==> config.mk <==
export PLATFORM = asap7
export DESIGN_NAME = mbledhesi_serial
export DESIGN_NICKNAME = d
export VERILOG_FILES = /design/src/rtl/mbledhesi_serial.sv
export SDC_FILE = /design/constraint.sdc
export NUM_CORES = 1
export LEC_CHECK = 0
export ABC_AREA = 1
export BUFFER_PORTS_ARGS = -buffer_cell BUFx2_ASAP7_75t_R
export CORE_ASPECT_RATIO = 1.5
export CORE_UTILIZATION = 55
export CORNER = TC
export DETAILED_ROUTE_END_ITERATION = 7
export HOLD_SLACK_MARGIN = 6.0
export MAX_ROUTING_LAYER = M5
export PLACE_DENSITY = 0.79
export SETUP_SLACK_MARGIN = 5.0
export SLEW_MARGIN = 15
export SYNTH_ARGS = -nofsm -noshare
export SYNTH_HDL_FRONTEND = slang
export SYNTH_SLANG_ARGS = --single-unit
==> constraint.sdc <==
# times in ps, capacitances in fF
create_clock -name clk -period 460 [get_ports clk]
set_input_delay 46 -clock clk [delete_from_list [all_inputs] [get_ports clk]]
set_output_delay 46 -clock clk [all_outputs]
set_load 0.5 [all_outputs]
==> src/rtl/mbledhesi_serial.sv <==
// Slice-serial adder/subtractor: SLICE bits per clock, carry held between slices.
// Optional result saturation on signed overflow when MBLEDHESI_SAT_EN is defined.
module mbledhesi_serial #(
    parameter int WIDTH = 16,
    parameter int SLICE = 4
) (
    input  logic             clk,
    input  logic             rst_n,
    input  logic             start,
    input  logic             sub,
    input  logic [WIDTH-1:0] a,
    input  logic [WIDTH-1:0] b,
    output logic             busy,
    output logic             done,
    output logic [WIDTH-1:0] result,
    output logic             cout,
    output logic             overflow,
    output logic             zero
);

    localparam int N  = WIDTH / SLICE;
    localparam int KW = (N > 1) ? $clog2(N) : 1;

    typedef enum logic {IDLE, RUN} state_t;

    state_t           state, state_nxt;
    logic [KW-1:0]    k;
    logic             carry;
    logic [WIDTH-1:0] opa, opb, acc;

    logic [SLICE-1:0] slice_sum;
    logic [SLICE:0]   slice_c;
    logic [WIDTH-1:0] acc_nxt;
    logic             last_slice;
    logic             msb_cin;
    logic             ovf_nxt;
    logic [WIDTH-1:0] final_res;

    assign last_slice = (k == KW'(N - 1));
    assign busy       = (state == RUN);

    // Ripple of full-adder cells over the current low slice of the operand shifters.
    always_comb begin
        slice_c    = '0;
        slice_sum  = '0;
        slice_c[0] = carry;
        for (int i = 0; i < SLICE; i++) begin
            slice_sum[i]  = opa[i] ^ opb[i] ^ slice_c[i];
            slice_c[i+1]  = (opa[i] & opb[i]) | (opa[i] & slice_c[i]) | (opb[i] & slice_c[i]);
        end
        msb_cin = slice_c[SLICE-1];
        ovf_nxt = msb_cin ^ slice_c[SLICE];
    end

    generate
        if (N == 1) begin : g_single
            assign acc_nxt = slice_sum;
        end else begin : g_multi
            assign acc_nxt = {slice_sum, acc[WIDTH-1:SLICE]};
        end
    endgenerate

`ifdef MBLEDHESI_SAT_EN
    // The wrapped MSB is the inverse of the true sign when overflow occurs.
    always_comb begin
        final_res = acc_nxt;
        if (ovf_nxt)
            final_res = acc_nxt[WIDTH-1] ? {1'b0, {(WIDTH-1){1'b1}}}
                                         : {1'b1, {(WIDTH-1){1'b0}}};
    end
`else
    assign final_res = acc_nxt;
`endif

    always_ff @(posedge clk or negedge rst_n) begin
        if (!rst_n)
            state <= IDLE;
        else
            state <= state_nxt;
    end

    always_comb begin
        state_nxt = state;
        case (state)
            IDLE: if (start) state_nxt = RUN;
            RUN:  if (last_slice) state_nxt = IDLE;
            default: state_nxt = IDLE;
        endcase
    end

    always_ff @(posedge clk or negedge rst_n) begin
        if (!rst_n) begin
            k        <= '0;
            carry    <= 1'b0;
            opa      <= '0;
            opb      <= '0;
            acc      <= '0;
            done     <= 1'b0;
            result   <= '0;
            cout     <= 1'b0;
            overflow <= 1'b0;
            zero     <= 1'b0;
        end else begin
            done <= 1'b0;
            if (state == IDLE) begin
                if (start) begin
                    opa   <= a;
                    opb   <= sub ? ~b : b;
                    carry <= sub;
                    k     <= '0;
                end
            end else begin
                opa   <= opa >> SLICE;
                opb   <= opb >> SLICE;
                acc   <= acc_nxt;
                carry <= slice_c[SLICE];
                k     <= k + 1'b1;
                if (last_slice) begin
                    done     <= 1'b1;
                    result   <= final_res;
                    cout     <= slice_c[SLICE];
                    overflow <= ovf_nxt;
                    zero     <= (final_res == '0);
                end
            end
        end
    end

endmodule

==> asap7_excerpts/config.mk <==
# From asap7/config.mk (excerpt)
# The design's config.mk overrides what is set with ?=.
export DONT_USE_CELLS          = *x1p*_ASAP7* *xp*_ASAP7*
export DONT_USE_CELLS          += SDF* ICG*
export IO_PLACER_H             ?= M4
export IO_PLACER_V             ?= M5
export PLACE_DENSITY ?= 0.60
export MIN_ROUTING_LAYER       ?= M2
export MIN_CLK_ROUTING_LAYER   ?= M4
export MAX_ROUTING_LAYER       ?= M7
==> asap7_excerpts/tech.lef <==
# From asap7/lef/asap7_tech_1x_201209.lef (excerpt)
LAYER M1
  TYPE ROUTING ;
  DIRECTION VERTICAL ;
  PITCH 0.036 ;
  WIDTH 0.018 ;
END M1
LAYER M2
  TYPE ROUTING ;
  DIRECTION HORIZONTAL ;
  WIDTH 0.018 ;
  PITCH 0.045 0.036 ;
END M2
LAYER M3
  TYPE ROUTING ;
  DIRECTION VERTICAL ;
  PITCH 0.036 ;
  WIDTH 0.018 ;
END M3
LAYER M4
  TYPE ROUTING ;
  DIRECTION HORIZONTAL ;
  PITCH 0.048 ;
  WIDTH 0.024 ;
END M4
LAYER M5
  TYPE ROUTING ;
  DIRECTION VERTICAL ;
  PITCH 0.048 ;
  WIDTH 0.024 ;
END M5
LAYER M6
  TYPE ROUTING ;
  DIRECTION HORIZONTAL ;
  PITCH 0.064 ;
  WIDTH 0.032 ;
END M6
LAYER M7
  TYPE ROUTING ;
  DIRECTION VERTICAL ;
  PITCH 0.064 ;
  WIDTH 0.032 ;
  TYPE ROUTING ;
  DIRECTION VERTICAL ;
END M7
# From asap7/lef/asap7sc7p5t_28_R_1x_220121a.lef (excerpt)
SITE asap7sc7p5t
  CLASS CORE ;
  SIZE 0.054 BY 0.270 ;
END asap7sc7p5t
==> asap7_excerpts/setRC.tcl <==
# From asap7/setRC.tcl (excerpt)
# kohm/um and fF/um, for estimates until the routed wires are extracted.
set_layer_rc -layer M2 -resistance 4.62311E-02 -capacitance 1.84542E-01
set_layer_rc -layer M3 -resistance 3.63251E-02 -capacitance 1.53955E-01
set_layer_rc -layer M4 -resistance 2.03083E-02 -capacitance 1.89434E-01
set_layer_rc -layer M5 -resistance 1.93005E-02 -capacitance 1.71593E-01
set_layer_rc -layer M6 -resistance 1.18619E-02 -capacitance 1.76146E-01
set_layer_rc -layer M7 -resistance 1.25311E-02 -capacitance 1.47030E-01
set_wire_rc -signal -resistance 3.23151E-02 -capacitance 1.73323E-01
set_wire_rc -clock -resistance 5.13971E-02 -capacitance 1.44549E-01
==> asap7_excerpts/cells.lib <==
/* Parts of the Liberty data used for synthesis and timing (excerpt, values as in the source). It
   holds, for a selection of cell families, the type with the most total area after synthesis (run
   1). Some cells of the worst setup path after layout (run 1) are included. Some of that path's
   arcs have their delay table, with only the index points near the path's slews and loads. Where
   several tables fit an arc's edges, the slowest sets its delay; tables that set no delay on this
   path are left out. The other tables are samples, cut to their first index points. Units and
   nominal conditions, the same in each file, are given once. Everything else is left out. */
/* asap7/lib/NLDM/asap7sc7p5t_AO_RVT_TT_nldm_211120.lib.gz */
library (asap7sc7p5t_AO_RVT_TT_nldm_211120) {
  delay_model : table_lookup;
  capacitive_load_unit (1,ff);
  leakage_power_unit : "1pW";
  time_unit : "1ps";
  voltage_unit : "1V";
  input_threshold_pct_fall : 50;
  input_threshold_pct_rise : 50;
  nom_temperature : 25;
  nom_voltage : 0.7;
  output_threshold_pct_fall : 50;
  output_threshold_pct_rise : 50;
  slew_lower_threshold_pct_fall : 10;
  slew_lower_threshold_pct_rise : 10;
  slew_upper_threshold_pct_fall : 90;
  slew_upper_threshold_pct_rise : 90;
  operating_conditions (PVT_0P7V_25C) {
    process : 1;
    temperature : 25;
    voltage : 0.7;
  }
  cell (AO21x1_ASAP7_75t_R) {
    area : 0.08748;
    leakage_power () {
      value : 121.333;
    }
    pin (Y) {
      direction : output;
      function : "(A1 * A2) + (B)";
      max_capacitance : 46.08;
    }
    pin (A1) {
      direction : input;
      capacitance : 0.556025;
    }
    pin (A2) {
      direction : input;
      capacitance : 0.57002;
    }
    pin (B) {
      direction : input;
      capacitance : 0.570737;
    }
  }
}
/* asap7/lib/NLDM/asap7sc7p5t_INVBUF_RVT_TT_nldm_220122.lib.gz */
library (asap7sc7p5t_INVBUF_RVT_TT_nldm_211120) {
  lu_table_template (delay_template_7x7_x1) {
    variable_1 : input_net_transition;
    variable_2 : total_output_net_capacitance;
  }
  cell (INVx1_ASAP7_75t_R) {
    area : 0.04374;
    leakage_power () {
      value : 51.1588;
    }
    pin (Y) {
      direction : output;
      function : "!A";
      max_capacitance : 46.08;
      timing () {
        related_pin : "A";
        timing_sense : negative_unate;
        timing_type : combinational;
        cell_fall (delay_template_7x7_x1) {
          index_1 ("40, 80");
          index_2 ("0.72, 1.44, 2.88, 5.76");
          values ( \
            "13.269, 17.8226, 24.5832, 35.049", \
            "17.3575, 23.7179, 33.1966, 47.1425" \
          );
        }
      }
    }
    pin (A) {
      direction : input;
      capacitance : 0.619928;
    }
  }
}
/* asap7/lib/NLDM/asap7sc7p5t_OA_RVT_TT_nldm_211120.lib.gz */
library (asap7sc7p5t_OA_RVT_TT_nldm_211120) {
  lu_table_template (delay_template_7x7_x1) {
    variable_1 : input_net_transition;
    variable_2 : total_output_net_capacitance;
  }
  cell (OAI21x1_ASAP7_75t_R) {
    area : 0.11664;
    pin (Y) {
      direction : output;
      function : "(!A1 * !A2) + (!B)";
      max_capacitance : 46.08;
      timing () {
        related_pin : "A2";
        timing_sense : negative_unate;
        timing_type : combinational;
        cell_rise (delay_template_7x7_x1) {
          index_1 ("20, 40");
          index_2 ("0.72, 1.44");
          values ( \
            "14.1583, 17.2087", \
            "17.7709, 21.4119" \
          );
        }
      }
    }
    pin (A1) {
      direction : input;
      capacitance : 1.1124;
    }
    pin (A2) {
      direction : input;
      capacitance : 0.952497;
    }
    pin (B) {
      direction : input;
      capacitance : 1.25069;
    }
  }
}
/* asap7/lib/NLDM/asap7sc7p5t_SEQ_RVT_TT_nldm_220123.lib */
library (asap7sc7p5t_SEQ_RVT_TT_nldm_220123) {
  power_lut_template (passive_power_template_7x1) {
    variable_1 : input_transition_time;
  }
  cell (DFFASRHQNx1_ASAP7_75t_R) {
    area : 0.37908;
    leakage_power () {
      value : 288.555;
    }
    pin (QN) {
      direction : output;
      function : "IQN";
      max_capacitance : 46.08;
    }
    pin (CLK) {
      direction : input;
      capacitance : 0.462899;
      internal_power () {
        when : "(!D * !RESETN * !SETN * !QN)";
        rise_power (passive_power_template_7x1) {
          index_1 ("5, 10");
          values ( \
            "0.267014, 0.264108" \
          );
        }
      }
    }
    pin (D) {
      direction : input;
      capacitance : 0.561679;
    }
    pin (RESETN) {
      direction : input;
      capacitance : 0.73979;
    }
    pin (SETN) {
      direction : input;
      capacitance : 1.07945;
    }
    ff (IQN,IQNN) {
      clear : "!SETN";
      clocked_on : "CLK";
      next_state : "!D";
      preset : "!RESETN";
    }
  }
}
/* asap7/lib/NLDM/asap7sc7p5t_SIMPLE_RVT_TT_nldm_211120.lib.gz */
library (asap7sc7p5t_SIMPLE_RVT_TT_nldm_211120) {
  lu_table_template (delay_template_7x7_x1) {
    variable_1 : input_net_transition;
    variable_2 : total_output_net_capacitance;
  }
  cell (FAx1_ASAP7_75t_R) {
    area : 0.20412;
    pin (CON) {
      direction : output;
      function : "(!A * !B) + (!A * !CI) + (!B * !CI)";
      max_capacitance : 46.08;
      timing () {
        related_pin : "B";
        timing_sense : negative_unate;
        timing_type : combinational;
        when : "(A * !CI)";
        cell_fall (delay_template_7x7_x1) {
          index_1 ("10, 20, 40, 80");
          index_2 ("0.72, 1.44");
          values ( \
            "17.213, 21.5257", \
            "20.4718, 24.7767", \
            "26.1427, 31.0518", \
            "34.0301, 40.6195" \
          );
        }
      }
    }
    pin (SN) {
      direction : output;
      function : "(A * B * !CI) + (A * !B * CI) + (!A * B * CI) + (!A * !B * !CI)";
      max_capacitance : 46.08;
    }
    pin (A) {
      direction : input;
      capacitance : 1.82696;
    }
    pin (B) {
      direction : input;
      capacitance : 1.99671;
    }
    pin (CI) {
      direction : input;
      capacitance : 1.49446;
    }
  }
  cell (NAND2x1_ASAP7_75t_R) {
    area : 0.08748;
    pin (Y) {
      direction : output;
      function : "(!A) + (!B)";
      max_capacitance : 46.08;
      timing () {
        related_pin : "B";
        timing_sense : negative_unate;
        timing_type : combinational;
        cell_fall (delay_template_7x7_x1) {
          index_1 ("20, 40");
          index_2 ("0.72, 1.44");
          values ( \
            "10.2158, 13.1088", \
            "12.9037, 16.8992" \
          );
        }
      }
    }
    pin (A) {
      direction : input;
      capacitance : 0.990183;
    }
    pin (B) {
      direction : input;
      capacitance : 0.990331;
    }
  }
  cell (NOR2x1_ASAP7_75t_R) {
    area : 0.08748;
    leakage_power () {
      value : 82.0628;
    }
    pin (Y) {
      direction : output;
      function : "(!A * !B)";
      max_capacitance : 46.08;
    }
    pin (A) {
      direction : input;
      capacitance : 1.00136;
    }
    pin (B) {
      direction : input;
      capacitance : 1.01718;
    }
  }
}
* The excerpt's cells in the synthesized netlist (run 1)
** Cells by type
- DFFASRHQNx1 :: number 68, area 25.777 um^2
- AO21x1 :: number 50, area 4.374 um^2
- NOR2x1 :: number 45, area 3.937 um^2
- INVx1 :: number 69, area 3.018 um^2
- OAI21x1 :: number 14, area 1.633 um^2
- FAx1 :: number 4, area 0.816 um^2
- NAND2x1 :: number 9, area 0.787 um^2
- types not in the excerpt (20) :: number 72, area 9.215 um^2
- all cells :: number 331, area 49.557 um^2

* Slew, load and delay along the final worst setup path (run 1)
Loads are pin plus wire capacitance. Wire resistance can move a delay away from a plain table lookup.
** Launch
- Path kind :: flip-flop to flip-flop
- Launch clock arrival :: 61.5 ps
** Arc by arc
- DFFASRHQNx1 :: pins CLK->QN, edges rise->fall, input wire delay 0.0 ps, input slew 20.6 ps, output load 2.11 fF, cell delay 67.5 ps
- INVx1 :: pins A->Y, edges fall->rise, input wire delay 0.2 ps, input slew 33.3 ps, output load 2.03 fF, cell delay 21.7 ps
- FAx1 :: pins B->CON, edges rise->fall, input wire delay 0.1 ps, input slew 26.3 ps, output load 0.73 fF, cell delay 22.3 ps
- INVx1 :: pins A->Y, edges fall->rise, input wire delay 0.1 ps, input slew 26.2 ps, output load 1.53 fF, cell delay 17.3 ps
- FAx1 :: pins CI->CON, edges rise->fall, input wire delay 0.1 ps, input slew 20.2 ps, output load 1.60 fF, cell delay 24.2 ps
- FAx1 :: pins CI->CON, edges fall->rise, input wire delay 0.1 ps, input slew 36.1 ps, output load 1.62 fF, cell delay 35.7 ps
- INVx1 :: pins A->Y, edges rise->fall, input wire delay 0.1 ps, input slew 50.8 ps, output load 1.56 fF, cell delay 20.0 ps
- FAx1 :: pins CI->CON, edges fall->rise, input wire delay 0.1 ps, input slew 22.5 ps, output load 2.17 fF, cell delay 35.6 ps
- FAx1 :: pins CON->SN, edges rise->fall, input wire delay 0.0 ps, input slew 59.2 ps, output load 1.31 fF, cell delay 25.7 ps
- INVx1 :: pins A->Y, edges fall->rise, input wire delay 0.1 ps, input slew 43.7 ps, output load 2.19 fF, cell delay 25.4 ps
- NAND2x1 :: pins B->Y, edges rise->fall, input wire delay 0.1 ps, input slew 30.3 ps, output load 1.16 fF, cell delay 13.7 ps
- NOR2x1 :: pins B->Y, edges fall->rise, input wire delay 0.1 ps, input slew 15.6 ps, output load 1.36 fF, cell delay 14.1 ps
- NAND3x1 :: pins A->Y, edges rise->fall, input wire delay 0.1 ps, input slew 18.6 ps, output load 1.01 fF, cell delay 11.3 ps
- OAI21x1 :: pins A2->Y, edges fall->rise, input wire delay 0.0 ps, input slew 27.9 ps, output load 0.74 fF, cell delay 15.6 ps
** At the end point
- Arrival :: 412.7 ps
- Data required time :: 506.1 ps
- Setup slack :: 93.4 ps

==> impl_metrics.tcl, run 1 <==
set metrics [dict create \
    finalCriticalPeriod_ps 367 \
    wl_microns 832 \
    die_h_microns 13.6 \
    drc 0 \
    clk_latency_ps 62 \
    reg2regPathDepth 12 \
    hold_class "in -> reg" \
    clockPowerShare_pct 16.4 \
    clock_sinks 68 \
    ys_seq_area_share_pct 52.0 \
    cts_resized 0 \
    crit_buf_inv 4 \
    async_flop_share_pct 100 \
    ant_nets 0 \
    clockBufferDepth 2 \
    drv_cap 0 \
    path_cells "INVx1, FAx1, INVx1, FAx1, FAx1, INVx1, FAx1, INVx1, NAND2x1, NOR2x1, NAND3x1, OAI21x1" \
    fin_skew_ps 4.05 \
    p_leak_nw 37.1 \
    vias 3150 \
    cts_buffers 9 \
    yosysUniqueCellTypes 27 \
    p_int_mw 0.429 \
    critical-path-slowest-cell "DFFASRHQNx1" \
    fin_setup_tns_ps 0 \
    grt_overflow 0 \
    rsz0062_at_grt "false" \
    syn_inst 331 \
    regToRegSetupSlack_ps 93 \
    p_sw_mw 0.281 \
    hold_depth 3 \
    place_ws_ps 89.7 \
    max_freq_mhz 2730 \
    p_comb_share_pct 43.7 \
    synth.avg_cell_area_sq_um 0.150 \
    ios 57 \
    crit_required_ps 506 \
    layout_common_cells "INVx1 (69), DFFASRHQNx1 (68), TIEHIx1 (68)" \
    max_slew_margin_pct 51.9 \
    power_density_mw_per_mm2 11800 \
    synth_flop_cell "DFFASRHQNx1" \
    outcome "completed" \
    final-setup-viol-count 0 \
    drv_slew 0 \
    cts_root_buffer "BUFx4" \
    drt-initial-drc-count 60 \
    hold_start "b[7]" \
    final_common_cell "INVx1" \
    crit_path_end_kind "flop" \
    yosys_warnings 1 \
    ctsHoldBuffers 5 \
    cpPeakStageDelay_ps 67 \
    clkTransAtPathRegs_ps 21 \
    arrival_ps 413 \
    dp.cells 523 \
    die_area_sq_um 133 \
    hpwl_microns 601 \
    finalCritPeriodShare_pct 79.7 \
    layout.cells.non_filler 547 \
    cts_tree "built" \
    r2r-start "opa[0]" \
    grt_pass1_vias 3109 \
    die_width_microns 9.75 \
    critPathMaxFanout 3 \
    final_nets 499 \
    grt_pass1_wl_mm 1.38 \
    io_buffer_count 56 \
    areaGrowthSynthToFinish_pct 21.6 \
    grtUsageTotal_pct 10.8 \
    worstSetupPathType "reg -> reg" \
    start_util_pct 56.6 \
    seqPwrFrac_pct 39.9 \
    n_antenna_cell 0 \
    fin_total_pwr_mw 0.710 \
    core_area_sq_um 87.6 \
    synth_area_sq_um 49.6 \
    setup_ws_ps 93.4 \
    hold_viol 0 \
    gp_congestion 0.556 \
    layout-drive-gt1-share_pct 23.5 \
    grt_max_degree 60 \
    crit_family "adder cells" \
    min_to "opb[7]" \
    reg2reg_to "zero" \
    ys_seq_elements 68 \
    wl_per_cell_microns 1.52 \
    via_per_inst 5.76 \
    row_count 42 \
    ir_drop_mv 3.54 \
    start_kind "flop" \
    drt_pass1_iterations 3 \
    switching_share_pct 39.6 \
    postCtsSetupRepairBufs 0 \
    max_slew.worst_pin.slew_ps 154 \
    h-tree-depth 3 \
]
## cells in the mapped netlist (all sizes together) (2+ instances only)
cell / count / share of area [%]
AND2: 3 / 0.53
AO21: 53 / 9.4
AO22: 8 / 2.1
AOI22: 13 / 3.8
BUF: 17 / 3.3
DFFASRHQN: 68 / 52
FA: 4 / 1.6
INV: 71 / 6.4
NAND2: 9 / 1.6
NOR2: 46 / 8.2
NOR3: 2 / 0.91
OAI21: 14 / 3.3
XNOR2: 12 / 3.9
XOR2: 5 / 1.6
## logic make-up after synthesis
family / Yosys count / synth area share (%)
adders and majority gates: 4 / 1.65
and+or+nand+nor: 64 / 12.2
AOI/OAI and AO/OA: 89 / 18.9
buffers and inverters: 88 / 9.68
other: 1 / 0.0883
DFF: 68 / 52.0
xor gates and xnor gates: 17 / 5.50
## final cells by class
type                    instances  area [sq um]
clock buffers                  14          1.52
clock inverters                 1        0.0729
fillers                       492          27.3
inverters                      71          3.18
multi-input cells             174          18.9
flip-flops and latches         68          25.8
well taps                      84          2.45
tie cells                      68          2.97
repair buffers                 67          5.35
## power groups by stage
stage / registers (mW) / clock network, mW / logic [mW]
after global placement: 0.287 / 0 / 0.305
after global routing: 0.288 / 0.124 / 0.329
after floorplan: 0.279 / 0 / 0.273
final: 0.283 / 0.116 / 0.311
after CTS: 0.284 / 0.117 / 0.310
after detailed placement: 0.288 / 0 / 0.308
## layer usage
layer	up-vias	wire length (microns)	track usage, %
M5	0	31	3.40
M2	1741	276	15.7
M3	165	467	18.5
M1	1204	-	-
M4	40	57	2.50
M7	-	0	-
M6	0	0	-
## worst reg2reg max path, stage by stage, from the launching register on
cell and delay [ps]:
DFFASRHQNx1 67, INVx1 22, FAx1 22, INVx1 17
FAx1 24, FAx1 36, INVx1 20, FAx1 61
INVx1 26, NAND2x1 14, NOR2x1 14, NAND3x1 11
OAI21x1 16
## worst max-delay path by stage
stage / cells past startpoint / slack (ps) / start / endpoint
floorplan: 12 / 114 / opa[0] / zero
detailed placement: 12 / 90 / opa[0] / zero
global route: 12 / 75 / opa[0] / zero
CTS: 12 / 93 / opa[0] / zero
finish: 12 / 93 / opa[0] / zero
global placement: 12 / 100 / opa[0] / zero
## sequential cells by signal (all words and copies together), names as in the netlist
name / flops
acc: 12
opb: 16
busy: 1
k: 2
zero: 1
done: 1
cout: 1
overflow: 1
result: 16
opa: 16
carry: 1
## per-stage QoR
| step | hold slack (ps) | util [%] | cell area [sq um] |
|---|---|---|---|
| global placement | 56.2 | 65.8 | 57.6 |
| finish | 13.4 | 68.8 | 60.3 |
| detailed placement | 58.4 | 65.8 | 57.6 |
| floorplan | 24.8 | - | 52.5 |
| CTS | 11.9 | 68.0 | 59.5 |
| global route | 9.34 | 68.8 | 60.3 |
Note: power is estimated with default switching activity, not from simulation.
==> run 2: changes to the inputs <==
CORE_UTILIZATION = 52   (was 55)
PLACE_DENSITY = 0.78   (was 0.79)
clock period = 300 ps   (was 460 ps; I/O delays follow)
==> run 2 against run 1 <==
- the run now ends with setup timing unresolved
- first-iteration DRC count rose by 5.0%
- die area rose by 4.7%
- fmax rose by 3.9%
- sequential cell count did not move
- critical endpoint unchanged
- largest cell class unchanged
- highest routed layer unchanged
==> impl_metrics.tcl, run 2 (same netlist as run 1, synthesis figures left out) <==
set metrics [dict create \
    outcome "complete, but fails checks" \
    violations "setup timing" \
    crit_required_ps 344 \
    die_area_sq_um 139 \
    finalCritPeriodShare_pct 118 \
    die_h_microns 14.0 \
    p_leak_nw 41.9 \
    grtUsageTotal_pct 11.0 \
    start_kind "flop" \
    critPathMaxFanout 3 \
    grt_pass1_vias 3323 \
    final_common_cell "BUFx2" \
    clkTransAtPathRegs_ps 21 \
    grt_max_degree 38 \
    worstSetupPathType "reg -> reg" \
    wl_microns 882 \
    fin_total_pwr_mw 1.18 \
    place_ws_ps -68.2 \
    m3_wirelength_microns 501 \
    h-tree-depth 3 \
    drt_pass1_iterations 4 \
    seq_area_sq_um 25.8 \
    hold_viol 0 \
    hpwl_microns 637 \
    crit_path_end_kind "flop" \
    layout.cells.non_filler 600 \
    multi_input_area_sq_um 18.9 \
    die_width_microns 9.97 \
    clockBufferDepth 2 \
    grt_overflow 0 \
    hold_class "in -> reg" \
    cts_tree "built" \
    core_area_sq_um 92.2 \
    n_antenna_cell 0 \
    setup_ws_ps -52.8 \
    layout_common_cells "BUFx2 (98), DFFASRHQNx1 (68), TIEHIx1 (68)" \
    drc 0 \
    fin_util_pct 69.8 \
    rsz0062_at_grt "true" \
    max_slew.worst_pin.slew_ps 144 \
    finalCriticalPeriod_ps 353 \
    power_density_mw_per_mm2 18400 \
    drt-initial-drc-count 63 \
    ios 57 \
    final_nets 549 \
    vias 3381 \
    ant_nets 0 \
    m2_length_microns 271 \
    io_buffer_count 56 \
    row_count 43 \
    cts_root_buffer "BUFx4" \
    fin_setup_tns_ps -123 \
    biggestRegsByFlops "opa: 16 flops, opb: 16 flops, result: 16 flops" \
    postPlaceCellArea_sq_um 59.2 \
    via_per_inst 5.64 \
    ir_drop_mv 6.47 \
    layout-drive-gt1-share_pct 31.7 \
    fillers 502 \
    max_freq_mhz 2830 \
    clock_sinks 68 \
    fin_skew_ps 3.34 \
    gp_congestion 0.607 \
    stdcell_area_sq_um 64.3 \
    wl_per_cell_microns 1.47 \
    drv_slew 0 \
    dp.cells 541 \
    max_slew_margin_pct 55.1 \
    drv_cap 0 \
    start_util_pct 53.8 \
    areaGrowthSynthToFinish_pct 29.8 \
    cts_buffers 9 \
    grt_pass1_wl_mm 1.49 \
    hold_slack_ps 10.6 \
    final-setup-viol-count 4 \
    clk_latency_ps 62 \
    arrival_ps 396 \
    m4WireLength_microns 76 \
]
-- run 2: worst paths after layout --
kind                            from         to  slack, ps  cells past startpoint
min in group asynchronous      rst_n  result[2]         15                      3
hold reg to reg            result[1]  result[1]         69                      2
max in group asynchronous      rst_n    opa[10]        193                      4
setup reg to reg              opa[0]       zero        -53                     12
setup / recovery              opa[0]       zero        -53                     12
hold / removal                 b[15]    opb[15]         11                      3
-- run 2: layer usage --
metal  vias to the layer above  global-route usage (%)  part of all wire, %
M4                          38                    3.00                  8.6
M5                           0                    3.16                  3.7
M1                        1305                       -                    -
M3                         172                    18.9                   57
M6                           0                       -                    0
M7                           -                       -                    0
M2                        1866                    15.7                   31
-- run 2: timing repair --
action / CTS / global route
hold buffers: 36 / 3
pin swaps: 7 / 5
setup buffers: 3 / 1
endpoints found under the setup margin: 8 / 7
hold endpoints to repair: 59 / 3
gates resized for setup: 1 / 3
-- run 2: final cells by class --
class                   count  area share [%]
multi-input cells         174            29.4
well taps                  86            3.90
repair buffers            117            14.0
clock buffers              16            2.90
tie cells                  68            4.62
flip-flops and latches     68            40.1
inverters                  71            5.01
-- run 2: power breakdown --
part | switching [mW] | internal [mW]
Clock | 0.0874 | 0.110
Combinational | 0.291 | 0.260
Sequential | 0.0683 | 0.364
Total | 0.447 | 0.734
-- run 2: worst max-delay path, cell delays in order, from the launching register on --
cell and delay [ps]:
DFFASRHQNx1 67, INVx2 14, FAx1 18, INVx1 17, FAx1 25, FAx1 33, INVx1 20, FAx1 64
INVx1 24, NAND2x1 14, NOR2x1 14, NAND3x1 11, OAI21x1 14
==> run 3: changes to the inputs <==
CORE_UTILIZATION = 50   (was 52)
PLACE_DENSITY = not set   (was 0.78)
PLACE_DENSITY_LB_ADDON = 0.2   (was not set)
==> run 3 against run 2 <==
- the flow still finishes with violations (setup timing)
- fmax is 0.56% lower
- combinational power hardly changed
- register-to-register slack lost 2 ps
- worst hold slack worse by 6.7 ps
- sequential cell count is the same
- clock skew up 0.22 ps
- global-route usage is 0.39 points lower
- clock-buffer cell count fell by 3
- final cell count is 0.50% lower
- critical endpoint unchanged
- largest cell class unchanged
==> impl_metrics.tcl, run 3 (same netlist as run 1, synthesis figures left out) <==
set metrics [dict create \
    outcome "complete, but fails checks" \
    violations "setup timing" \
    cts_root_buffer "BUFx4" \
    drv_cap 0 \
    m3_usage_pct 18.6 \
    hold_viol 0 \
    crit_required_ps 342 \
    max_freq_mhz 2820 \
    p_comb_share_pct 48.6 \
    m3_wirelength_microns 480 \
    die_width_microns 10.1 \
    hold_class "in -> async" \
    drv_slew 0 \
    layout.cells.non_filler 597 \
    grt_pass1_vias 3437 \
    layout_common_cells "BUFx2 (94), DFFASRHQNx1 (68), TIEHIx1 (68)" \
    cts_buffers 9 \
    clockBufferDepth 2 \
    die_h_microns 14.2 \
    max_slew_margin_pct 55.9 \
    layout-drive-gt1-share_pct 30.8 \
    m4_usage_pct 2.54 \
    rsz0062_at_grt "true" \
    p_leak_nw 41.1 \
    grt-busiest-layer "M3" \
    ant_nets 0 \
    vias 3341 \
    ios 57 \
    grt_max_degree 69 \
    drt-initial-drc-count 76 \
    final_common_cell "BUFx2" \
    fin_skew_ps 3.56 \
    drt_pass1_iterations 4 \
    regToRegSetupSlack_ps -55 \
    postPlaceCellArea_sq_um 59.5 \
    crit_top_cell "FAx1" \
    start_util_pct 51.5 \
    finalCritPeriodShare_pct 118 \
    fin_total_pwr_mw 1.13 \
    final-setup-viol-count 4 \
    max_slew.worst_pin.slew_ps 141 \
    m2_length_microns 282 \
    clockPowerShare_pct 13.3 \
    n_antenna_cell 0 \
    crit_path_end_kind "flop" \
    core_area_sq_um 96.2 \
    crit_buf_inv 4 \
    io_buffer_count 56 \
    arrival_ps 397 \
    ir_drop_mv 4.22 \
    wl_microns 863 \
    h-tree-depth 3 \
    crit_family "adder cells" \
    row_count 44 \
    critPathMaxFanout 3 \
    grt_pass1_wl_mm 1.48 \
    hpwl_microns 626 \
    clock_sinks 68 \
    drc 0 \
    biggestRegsByFlops "opa: 16 flops, opb: 16 flops, result: 16 flops" \
    final_nets 547 \
    start_kind "flop" \
    switching_share_pct 38.9 \
    setup_ws_ps -54.8 \
    clkTransAtPathRegs_ps 20 \
    power_density_mw_per_mm2 17800 \
    m4WireLength_microns 63 \
    gp_congestion 0.580 \
    p_sw_mw 0.440 \
    path_cells "INVx2, FAx1, INVx1, FAx1, FAx1, INVx1, FAx1, INVx1, NAND2x1, NOR2x1, NAND3x1, OAI21x1" \
    via_per_inst 5.60 \
    grtUsageTotal_pct 10.6 \
    clk_latency_ps 61 \
    worstSetupPathType "reg -> reg" \
    seqPwrFrac_pct 38.1 \
    dp.cells 546 \
    areaGrowthSynthToFinish_pct 28.3 \
    cts_tree "built" \
    fin_setup_tns_ps -106 \
    p_int_mw 0.692 \
    finalCriticalPeriod_ps 355 \
    die_area_sq_um 144 \
    globalRoutem2Util_pct 14.9 \
    grt_overflow 0 \
    cpPeakStageDelay_ps 66 \
    wl_per_cell_microns 1.45 \
    stdcell_area_sq_um 63.6 \
    critical-path-slowest-cell "DFFASRHQNx1" \
]
## run 3: layout make-up
class | instances | area, sq um
clock buffers | 13 | 1.21
fillers | 506 | 32.6
inverters | 71 | 3.21
multi-input cells | 174 | 18.9
flip-flops and latches | 68 | 25.8
well taps | 88 | 2.57
tie cells | 68 | 2.97
repair buffers | 115 | 8.92
## run 3: power by group through the flow
stage / combinational (mW) / sequential, mW / clock, mW
after global placement: 0.526 / 0.438 / 0
after CTS: 0.550 / 0.434 / 0.150
after detailed placement: 0.532 / 0.440 / 0
final: 0.551 / 0.431 / 0.150
after global routing: 0.583 / 0.438 / 0.159
after floorplan: 0.419 / 0.428 / 0
## run 3: path summary, 6_finish.rpt
kind                       startpoint   endpoint  cells past startpoint
setup / recovery               opa[0]       zero                     12
hold / removal                  rst_n  result[1]                      3
setup reg to reg               opa[0]       zero                     12
hold reg to reg                opa[4]     opa[0]                      3
max in group asynchronous       rst_n    opb[15]                      3
min in group clk                b[12]    opb[12]                      3
## run 3: per-stage QoR
stage	setup slack (ps)	util, %	hold WS [ps]
global route	-74.3	66.1	7.12
global placement	-52.7	61.9	53.4
floorplan	-45.5	-	8.84
CTS	-63.1	65.8	6.16
detailed placement	-66.2	61.9	53.8
finish	-54.8	66.1	3.94
## run 3: timing repair
item                                    4_1_cts  5_1_grt
hold buffers                                 33        1
setup buffers                                 3        3
endpoints found under the setup margin        7        9
resized for setup                             2        0
pin swaps                                     9        4
hold endpoints to repair                     95        1
## run 3: metal layers
| metal | part of all wire, % | vias up |
|---|---|---|
| M1 | - | 1299 |
| M5 | 4.2 | 0 |
| M4 | 7.3 | 41 |
| M2 | 33 | 1839 |
| M6 | 0 | 0 |
| M3 | 56 | 162 |
| M7 | 0 | - |
## run 3: tightest hold or removal path, stage by stage
cell	delay (ps)
BUFx2	13
BUFx2	17
BUFx6f	39
